**src/rtl/instr_sequencer.sv**
```systemverilog
// rtl/instr_sequencer.sv - multi-cycle fetch/decode/execute control FSM for the 8-bit processor
//
// Steps one ROM instruction per three one_shot_clock pulses (FETCH, DECODE,
// EXECUTE) and drives registered, glitch-free one-cycle strobes for the
// A/B/OUT registers, the ALU and the w_bus source mux.
//
// Ports:
//   one_shot_clock  step clock (one edge per debounced key press)
//   reset           synchronous, active-high; overrides run and any instruction
//   run             enable stepping out of IDLE / continue after EXECUTE
//   instr           ROM word at address pc (combinational ROM)
//   pc              program counter to the ROM
//   ld_ir           instruction-register load strobe, high in FETCH
//   ld_a/ld_b/ld_out register loads from w_bus, high only in EXECUTE
//   alu_en          ALU latch strobe, high only in EXECUTE
//   alu_sel         ALU operation select, holds outside EXECUTE
//   w_sel           w_bus source: 0 none, 1 ALU, 2 SW[7:0], 3 SW[15:8], 4 A, 5 B
//   state           FSM state code: IDLE 0, FETCH 1, DECODE 2, EXECUTE 3, HALT 4
//   halted          high in HALT
module instr_sequencer #(
   parameter int PC_W     = 8,
   parameter int PROG_LEN = 16,
   parameter bit WRAP     = 1'b0
) (
   input  logic            one_shot_clock,
   input  logic            reset,
   input  logic            run,
   input  logic [7:0]      instr,
   output logic [PC_W-1:0] pc,
   output logic            ld_ir,
   output logic            ld_a,
   output logic            ld_b,
   output logic            ld_out,
   output logic            alu_en,
   output logic [3:0]      alu_sel,
   output logic [2:0]      w_sel,
   output logic [2:0]      state,
   output logic            halted
);

   typedef enum logic [2:0] {
      S_IDLE    = 3'd0,
      S_FETCH   = 3'd1,
      S_DECODE  = 3'd2,
      S_EXECUTE = 3'd3,
      S_HALT    = 3'd4
   } state_t;

   localparam logic [PC_W-1:0] LAST_PC = PC_W'(PROG_LEN - 1);

   state_t          state_q, state_d;
   logic [7:0]      ir_q, ir_d;
   logic [PC_W-1:0] pc_d;
   logic            ld_ir_d, ld_a_d, ld_b_d, ld_out_d, alu_en_d;
   logic [3:0]      alu_sel_d;
   logic [2:0]      w_sel_d;
   logic            dst_load;

   logic [3:0] op;
   logic [1:0] dst;
   logic       unused_ir_bits;

   assign op             = ir_q[7:4];
   assign dst            = ir_q[3:2];
   assign unused_ir_bits = ^ir_q[1:0];

   assign state  = state_q;
   assign halted = (state_q == S_HALT);

   always_ff @(posedge one_shot_clock) begin
      if (reset) begin
         state_q <= S_IDLE;
         pc      <= '0;
         ir_q    <= '0;
         ld_ir   <= 1'b0;
         ld_a    <= 1'b0;
         ld_b    <= 1'b0;
         ld_out  <= 1'b0;
         alu_en  <= 1'b0;
         alu_sel <= 4'd0;
         w_sel   <= 3'd0;
      end else begin
         state_q <= state_d;
         pc      <= pc_d;
         ir_q    <= ir_d;
         ld_ir   <= ld_ir_d;
         ld_a    <= ld_a_d;
         ld_b    <= ld_b_d;
         ld_out  <= ld_out_d;
         alu_en  <= alu_en_d;
         alu_sel <= alu_sel_d;
         w_sel   <= w_sel_d;
      end
   end

   // Strobe values are computed one state ahead and registered on the edge
   // that enters the state they belong to, so every output comes straight
   // from a flop. Everything defaults to 0 so leaving EXECUTE clears them.
   always_comb begin
      state_d   = state_q;
      pc_d      = pc;
      ir_d      = ir_q;
      ld_a_d    = 1'b0;
      ld_b_d    = 1'b0;
      ld_out_d  = 1'b0;
      alu_en_d  = 1'b0;
      alu_sel_d = alu_sel;
      w_sel_d   = 3'd0;
      dst_load  = 1'b0;

      case (state_q)
         S_IDLE: begin
            if (run) state_d = S_FETCH;
         end
         S_FETCH: begin
            ir_d    = instr;
            state_d = S_DECODE;
         end
         S_DECODE: begin
            state_d = S_EXECUTE;
            if (!op[3]) begin
               alu_en_d  = 1'b1;
               alu_sel_d = op;
            end else begin
               case (op)
                  4'h8: begin w_sel_d = 3'd1; dst_load = 1'b1; end
                  4'h9: begin w_sel_d = 3'd2; dst_load = 1'b1; end
                  4'hA: begin w_sel_d = 3'd3; dst_load = 1'b1; end
                  4'hB: begin
                     w_sel_d  = (dst == 2'b00) ? 3'd4 : 3'd5;
                     ld_out_d = 1'b1;
                  end
                  default: ;
               endcase
            end
            // dst 11 leaves the mux driven but loads nothing
            if (dst_load) begin
               case (dst)
                  2'b00:   ld_a_d   = 1'b1;
                  2'b01:   ld_b_d   = 1'b1;
                  2'b10:   ld_out_d = 1'b1;
                  default: ;
               endcase
            end
         end
         S_EXECUTE: begin
            if (op == 4'hF) begin
               state_d = S_HALT;
            end else if (pc == LAST_PC) begin
               if (WRAP) begin
                  pc_d    = '0;
                  state_d = run ? S_FETCH : S_IDLE;
               end else begin
                  state_d = S_HALT;
               end
            end else begin
               pc_d    = pc + PC_W'(1);
               state_d = run ? S_FETCH : S_IDLE;
            end
         end
         S_HALT: begin
            state_d = S_HALT;
         end
         default: begin
            state_d = S_IDLE;
         end
      endcase

      ld_ir_d = (state_d == S_FETCH);
   end

endmodule

```
**config.mk**
```make
export PLATFORM = asap7
export DESIGN_NAME = instr_sequencer
export DESIGN_NICKNAME = d
export VERILOG_FILES = /design/src/rtl/instr_sequencer.sv
export SDC_FILE = /design/constraint.sdc
export NUM_CORES = 1
export LEC_CHECK = 0
export BUFFER_PORTS_ARGS = -buffer_cell BUFx3_ASAP7_75t_R
export CAP_MARGIN = 20
export CORE_ASPECT_RATIO = 0.7
export CORE_MARGIN = 1.5
export CORE_UTILIZATION = 30
export CORNER = TC
export DETAILED_ROUTE_END_ITERATION = 8
export HOLD_SLACK_MARGIN = 15.0
export PLACE_DENSITY_LB_ADDON = 0.2
export RECOVER_POWER = 25
export SYNTH_ARGS = -nofsm -noshare
export SYNTH_HDL_FRONTEND = slang
export SYNTH_SLANG_ARGS = --single-unit
export TNS_END_PERCENT = 50
```
**constraint.sdc**
```tcl
# times in ps, capacitances in fF
create_clock -name one_shot_clock -period 380 [get_ports one_shot_clock]
set_clock_uncertainty 20 [all_clocks]
set_input_delay 38 -clock one_shot_clock [delete_from_list [all_inputs] [get_ports one_shot_clock]]
set_output_delay 38 -clock one_shot_clock [all_outputs]
set_load 2 [all_outputs]
```
### Word level (Yosys, flattened, before mapping)

Cells that the tools add are included.

| word-level totals | value |
|---|---|
| output and inout bits | 24 |
| flip-flop bits (word level) | 30 |
| logic and storage cells | 54 |
| input bits | 11 |

| cells by class | value |
|---|---|
| bitwise operators | 5 |
| eq/ne operators | 13 |
| muxes and demuxes | 17 |
| add/subtract/negate cells | 1 |
| reductions and logical operators | 8 |

Operator list:

| kind | number |
|---|---|
| $eq 4x4->1 const B | 5 |
| $pmux 3 s5 | 1 |
| $mux 1 | 12 |
| $pmux 3 s4 | 1 |
| $mux 3 | 3 |
| $reduce_or 3->1 | 3 |
| $add 8x1->8 const B | 1 |
| $eq 8x4->1 const B | 1 |
| $eq 3x1->1 const B | 2 |
| $eq 3x2->1 const B | 2 |
| $not 1->1 | 5 |
| $eq 3x3->1 const B | 1 |
| $logic_not 3->1 | 1 |
| $reduce_and 3->1 | 1 |
| $eq 2x1->1 const B | 1 |
| $eq 2x2->1 const B | 1 |
| $logic_not 2->1 | 1 |
| $reduce_and 2->1 | 1 |
| $reduce_or 2->1 | 1 |

### Logic depth before layout (Yosys ltp)

Gate-level depths: netlist of run 1.

| logic depth | value |
|---|---|
| depth after elaboration | 7 |
| gate-level depth with buffers | 6 |
| mapped depth without buffers | 4 |

### Worst setup path before layout of run 1

No wires, ideal clock.

| timing path | value |
|---|---|
| path type | register to register |
| start point | register pc[1] |
| end point | register pc[7] |
| period minus slack after synthesis | 259.8 ps |
| buffers on the path | 0 |
| setup time | 20.1 ps |
| data required time | 339.9 ps |
| stages on the path, launching flop included | 5 |
| arrival time | 219.7 ps |
| setup slack | 120.2 ps |
| cell sequence | DFFHQNx1 OR4x2 OR4x1 OAI21x1 AND3x2 |

| between the ends | value |
|---|---|
| word-level cells in the longest chain between the ends | 3 |
| elaborated cells on any way between the ends | 4 |
| classes of those cells | 1 x add/sub; 1 x eq/ne; 1 x bitwise; 1 x reduce/logical |

RTL lines:

| element | line | RTL |
|---|---|---|
| start: declaration | 29 | `output logic [PC_W-1:0] pc,` |
| start signal: assignment | 84 | `pc <= pc_d;` |
| branches (longest 3 deep; another with $add 8x1->8) | - |  |

Several ways; the timed one is not identified.
A chain may end at the register's enable or synchronous reset.

### Final worst setup path of run 1

| timing path | value |
|---|---|
| start point | register state_q[0], in the netlist state[0] |
| end point | output halted |

| between the ends | value |
|---|---|
| word-level cells in the longest chain between the ends | 1 |

RTL lines:

| element | line | RTL |
|---|---|---|
| start: declaration | 51 | `state_t state_q, state_d;` |
| start signal: assignment | 83 | `state_q <= state_d;` |
| $eq 3x3->1 | 68 | `assign halted = (state_q == S_HALT);` |
| end: declaration | 38 | `output logic halted` |

No other way between the ends.

==> summary.md, run 1 <==
| Metric | Value |
|---|---|
| Setup TNS | `0 ps` |
| Die area | `about 120 µm²` |
| DR pass1 iterations | `2` |
| Crit path DAT | `approximately 240 ps` |
| CTS tree | `built` |
| Status | `complete, no violations` |
| # port buffers | `31` |
| Synthesized cell area | `around 19 µm²` |
| M2 wire length | `between 100 and 150 µm` |
| Largest net degree at the start of global routing | `17` |
| Syn Inst Count | `~150` |
| Post-route ant nets | `0` |
| Critical path class | `flop to primary output` |
| Post-DP HPWL | `between 200 and 300 µm` |
| Worst-margin pin slew | `about 99 ps` |
| Synthesized flop and latch total | `28` |
| Pwr Density | `between 6000 and 7000 mW/mm²` |
| Clock slew at reported path FFs | `47 ps` |
| P&R area growth vs syn | `25.4%` |
| Synthesized Nets | `160` |
| Core ar. | `around 61 µm²` |
| Peak VDD IR | `0.00142 V` |
| Post-route minimum period | `294 ps` |
| Crit. End Element | `primary output` |
| Count of different cell masters after synthesis | `31` |
| Worst hold path type | `input pin to flop` |
| Diode count | `0` |
| Crit-path max FO | `9` |
| Top-area cell type share of the netlist area | `0.431` |
| Synth async-reset ratio | `0` |
| Max Cap Violations | `0` |
| RSZ-0062 raised after global routing | `no` |
| Share of layout cells above drive strength 1 | `0.438` |
| Slew Viols, Final | `0` |
| M4 wire length | `roughly 30 µm` |
| M3 WL post-DR | `155 µm` |
| Ys flop type | `DFFHQNx1` |
| Vias/cell | `5.77` |
| IO Count | `35` |
| Pwr Total | `roughly 0.17 mW` |
| Resize count post-CTS | `0` |
| Via Count | `~1400` |
| Vias in the first global route | `1293` |
| DR iter-0 viols | `47` |
| Initial Util | `0.310` |
| Req. time, crit path | `between 300 and 400 ps` |
| Area leader, netlist | `DFFHQNx1` |
| Final core utilization | `0.388` |
| Setup Fix Bufs, Post-CTS | `0` |
| Die height | `9.65 µm` |
| Final Hold Vio Count | `0` |
| GRT Resource Usage Total | `0.0372` |
| Clock net sink count | `28` |
| GR Overflow Total | `0` |
| DRC viols | `0` |
| Worst skew pair latency | `52 ps` |
| Avg Inst Size Synth | `between 0.1 and 0.15 µm²` |
| Synth area leaders | `DFFHQNx1 (43%), OA211x2 (6.2%), INVx1 (6.0%), NAND2x1 (5.1%), AND3x1 (3.7%)` |
| Root buffer selected by CTS | `BUFx2` |
| Nets | `206` |
| CTS Hold Bufs | `18` |
| CP startpoint kind | `flop` |
| Sequential fraction of the synthesis area | `0.431` |
| Row count | `24` |
| Pleak | `approximately 22 nW` |
| Fin crit share | `0.774` |
| H-tree Lvls | `1` |
| Wire length per cell | `1.45 µm` |
| Synth Warn # | `1` |
| Fmax | `about 3400 MHz` |
| CTS Buffer Depth | `2` |
| First-pass GRT wire length | `571 µm` |
| Slew HR | `0.692` |
| RePlAce Congestion | `0.509` |
| Final setup viols | `0` |
| Final wirelength | `352 µm` |
| Die width | `about 13 µm` |
| Num CTS Buffers | `3` |
## Yosys cell counts (2+ instances only)
cell type,n
DFFHQNx1,28
AND5x1,3
AO21x1,3
AND3x1,8
XOR2x2,2
AND2x2,3
AND3x2,2
NOR2x1,6
OR4x1,3
OA211x2,10
OAI21x1,4
NAND2x1,11
AND4x1,4
AOI21x1,3
AO21x2,3
OA21x2,2
INVx2,2
BUFx2,5
INVx1,26
OR4x2,3
OR3x1,7
BUFx4f,2
## logic make-up after synthesis
logic type,after synthesis,synth area share
xor+xnor,2,0.0169
compound gates,26,0.152
flops,28,0.431
buf+inv,37,0.110
other cells,1,0.00231
simple gates,55,0.288
## metrics by stage
stage,instance area (µm²),hold WS [ps],instances,setup WS [ps]
after floorplan,19.0,12.7,149,120
after global placement,22.3,35.3,220,111
after detailed placement,22.3,35.7,220,109
after CTS,23.9,20.0,242,81.9
after global routing,23.8,19.1,242,72.0
final,23.8,21.7,242,85.8
## where the power goes
group	internal (mW)	switching, mW	total [mW]
clock network	0.00940	0.0261	0.0355
logic	0.0166	0.0133	0.0299
registers	0.0936	0.00622	0.0999
## registers in the layout (all words and copies together), names as in the netlist
name     flops
alu_en       1
alu_sel      3
ir_q         6
ld_a         1
ld_b         1
ld_ir        1
ld_out       1
pc           8
state        3
w_sel        3
## per-layer routing
metal / GRT usage / share of wire / up-vias
M5: 0.0186 / 0.057 / 0
M3: 0.0686 / 0.44 / 72
M7: 0 / 0 / -
M6: 0 / 0 / 0
M4: 0.0101 / 0.085 / 23
M2: 0.0840 / 0.41 / 718
M1: - / - / 583
## worst max-delay path, cell delays in order (launching register included)
cell	delay, ps
DFFHQNx1	91
INVx1	24
OR3x1	37
INVx1	12
BUFx3	19
## layout make-up
| type | instances | area [µm²] |
|---|---|---|
| fill | 330 | 37.5 |
| multi-input combinational | 83 | 8.66 |
| sequential | 28 | 8.16 |
| timing repair buffer | 50 | 3.95 |
| tap | 48 | 1.40 |
| inverter | 28 | 1.25 |
| clock buffer | 3 | 0.219 |
| clock inverter | 1 | 0.0729 |
| tie | 1 | 0.0437 |
## cells in the final DEF (no fill, tap or decap)
master / n
AND2x2: 3
AND3x1: 8
AND3x2: 2
AND4x1: 4
AND5x1: 3
AO21x1: 3
AO21x2: 3
AO32x1: 1
AOI21x1: 3
BUFx2: 32
BUFx3: 21
DFFHQNx1: 28
INVx1: 26
INVx2: 2
INVx3: 1
NAND2x1: 11
NAND3x2: 1
NOR2x1: 6
NOR2x2: 1
NOR3x1: 1
OA211x2: 10
OA21x2: 2
OAI21x1: 4
OR2x2: 1
OR3x1: 7
OR3x2: 1
OR4x1: 3
OR4x2: 3
TIELOx1: 1
XOR2x2: 2
## worst paths after layout
check              to  depth (start not counted)  slack [ps]     start
max            halted                          4          86  state[0]
min          state[2]                          5          22     reset
max reg2reg  state[2]                          5          97     pc[1]
min reg2reg     pc[6]                          1          40     pc[6]
Note: power is estimated with default switching activity, not from simulation.
==> run 2, diff against run 1 <==
Clock period 380 ps to 240 ps, I/O delays scaled along.
==> run 2 against run 1 <==
Against the previous run:
- the flow now finishes with violations (setup timing)
- first-iteration DRC count shrank 45%
- count of clock-buffer cells in the layout is the same
- non-clock buffer count grew 36
- register-to-register slack lost 98 ps
- highest routed layer unchanged
==> summary.md, run 2 (synthesis gave the netlist of run 1 again) <==
| Metric | Value |
|---|---|
| Pwr Density | `slightly above 10000 mW/mm²` |
| DR pass1 iterations | `3` |
| Net Sw Frac | `0.278` |
| Row count | `24` |
| Final Hold Vio Count | `0` |
| Post-route ant nets | `0` |
| DRC viols | `0` |
| CP max stage cell | `DFFHQNx1` |
| RePlAce Congestion | `approximately 0.50` |
| Slew Viols, Final | `0` |
| Critical path class | `flop to primary output` |
| Worst skew pair latency | `between 50 and 60 ps` |
| Post-route minimum period | `approximately 260 ps` |
| Final wirelength | `slightly above 400 µm` |
| Nets | `approximately 240` |
| Vias in the first global route | `between 1000 and 1500` |
| Share of layout cells above drive strength 1 | `0.541` |
| Most frequent cells in the layout | `BUFx3 (47), BUFx2 (34), DFFHQNx1 (28)` |
| Largest register FFs | `8` |
| Crit path DAT | `215 ps` |
| Root buffer selected by CTS | `BUFx2` |
| M2 wire length | `around 160 µm` |
| RSZ-0062 raised after global routing | `yes` |
| Final WS setup | `-18.5 ps` |
| M4 wire length | `32 µm` |
| CTS tree | `built` |
| Worst-margin pin slew | `roughly 59 ps` |
| Peak VDD IR | `0.00229 V` |
| Final setup viols | `4` |
| # port buffers | `31` |
| Comb power frac | `0.256` |
| First-pass GRT wire length | `about 670 µm` |
| Slowest stage delay, CP | `67 ps` |
| Core ar. | `61.2 µm²` |
| Status | `finished with violations` |
| Final instance area | `roughly 28 µm²` |
| Pleak | `approximately 30 nW` |
| Top reg by flops | `pc` |
| Highest metal used | `M5` |
| DR iter-0 viols | `26` |
| Post-DP Area | `around 24 µm²` |
| Req. time, crit path | `roughly 200 ps` |
| GRT Resource Usage Total | `0.0432` |
| Worst path cell trace | `BUFx6f > OR3x1 > INVx1 > BUFx3` |
| CTS Buffer Depth | `2` |
| WP buf/inv | `3` |
| Top cell family by delay on the critical path | `flip-flops` |
| WHS Path Cells | `6` |
| Initial Util | `0.310` |
| Crit-path max FO | `7` |
| Psw | `around 0.08 mW` |
| Worst r2r path cells | `5` |
| Post-DP HPWL | `293 µm` |
| Die width | `12.5 µm` |
| GR Overflow Total | `0` |
| M3 WL post-DR | `196 µm` |
| H-tree Lvls | `1` |
| Crit. End Element | `primary output` |
| Internal Power | `slightly above 0.2 mW` |
| Clock net sink count | `28` |
| Slew HR | `0.817` |
| Fillers | `315` |
| Setup TNS | `-20.3 ps` |
| Max Cap Violations | `0` |
| Die height | `around 9.7 µm` |
| Clock slew at reported path FFs | `~49 ps` |
| Top flop regs | `pc x8, ir_q x6` |
| Via Count | `about 1600` |
| Vias/cell | `around 5.6` |
| Wire length per cell | `around 1.5 µm` |
| P&R area growth vs syn | `46.0%` |
| Failing checks | `setup timing` |
| Fin crit share | `1.08` |
| Diode count | `0` |
| IO Count | `35` |
| Most common cell after layout, fill and taps aside | `BUFx3` |
| Worst hold path type | `input pin to flop` |
| Fmax | `~3900 MHz` |
| Stages on worst setup path | `4` |
| Sequential share of power | `0.539` |
| Clock power frac | `0.205` |
| CP startpoint kind | `flop` |
| Largest net degree at the start of global routing | `22` |
| Num CTS Buffers | `3` |
| Die area | `approximately 120 µm²` |
run 2: cell count changes in the layout (fill, tap and decap cells not counted):
cell | before | now
AND3x4 | 0 | 1
NAND3x1 | 0 | 1
OR3x2 | 1 | 2
BUFx2 | 32 | 34
AND3x1 | 8 | 7
BUFx6f | 0 | 8
AND4x2 | 0 | 1
BUFx3 | 21 | 47
AND4x1 | 4 | 3
INVx2 | 2 | 3
OR3x1 | 7 | 6
INVx1 | 26 | 25
run 2: path summary, 6_finish.rpt:
path | from | end | slack [ps]
worst max-delay path | state[2] | halted | -19
worst min-delay path | reset | state[2] | 22
worst max register to register | state[2] | ld_b | -0.9
worst min register to register | pc[6] | pc[6] | 39
run 2: timing repair:
| action | 4_1_cts | 5_1_grt |
|---|---|---|
| cloned | 0 | 1 |
| gates resized for setup | 5 | 5 |
| setup endpoints to repair | 11 | 18 |
| endpoints found under the hold margin | 25 | 0 |
| setup buffers | 6 | 4 |
| hold buffers | 26 | 0 |
| pin swaps | 2 | 9 |
run 2: layout make-up:
class | instances | area [µm²] | area share
multi-input combinational | 84 | 8.97 | 0.324
sequential | 28 | 8.16 | 0.295
timing repair buffer | 86 | 7.54 | 0.272
tap | 48 | 1.40 | 0.0506
inverter | 28 | 1.27 | 0.0458
clock buffer | 3 | 0.219 | 0.00790
clock inverter | 1 | 0.0729 | 0.00263
tie | 1 | 0.0437 | 0.00158
run 2: tightest hold or removal path, delay by kind of cell:
family / cells / cell delay [ps]
buffers and inverters: 5 / 82
AO/OA/AOI/OAI: 1 / 9
run 2: layer usage:
layer  up-vias  GRT usage
M6           0          0
M7           -          0
M2         804     0.0943
M3          90     0.0866
M5           0     0.0182
M4          23    0.00976
M1         659          -
run 2: per-stage QoR:
step	setup slack, ps	util	power, mW	hold WS (ps)	std cells
2_1_floorplan	-14.8	-	0.200	-1.29	149
3_3_place_gp	-1.04	0.393	0.215	21.8	238
3_5_place_dp	-2.46	0.393	0.216	22.1	238
4_1_cts	-19.2	0.439	0.281	20.5	274
5_1_grt	-26.8	0.452	0.291	21.9	279
6_report	-18.5	0.452	0.283	22.0	279
run 2: power groups by stage:
| stage | combinational (mW) | clock [mW] | sequential (mW) |
|---|---|---|---|
| global route | 0.0758 | 0.0620 | 0.153 |
| detailed placement | 0.0554 | 0 | 0.161 |
| finish | 0.0724 | 0.0580 | 0.153 |
| global placement | 0.0548 | 0 | 0.160 |
| CTS | 0.0695 | 0.0590 | 0.153 |
| floorplan | 0.0393 | 0 | 0.160 |
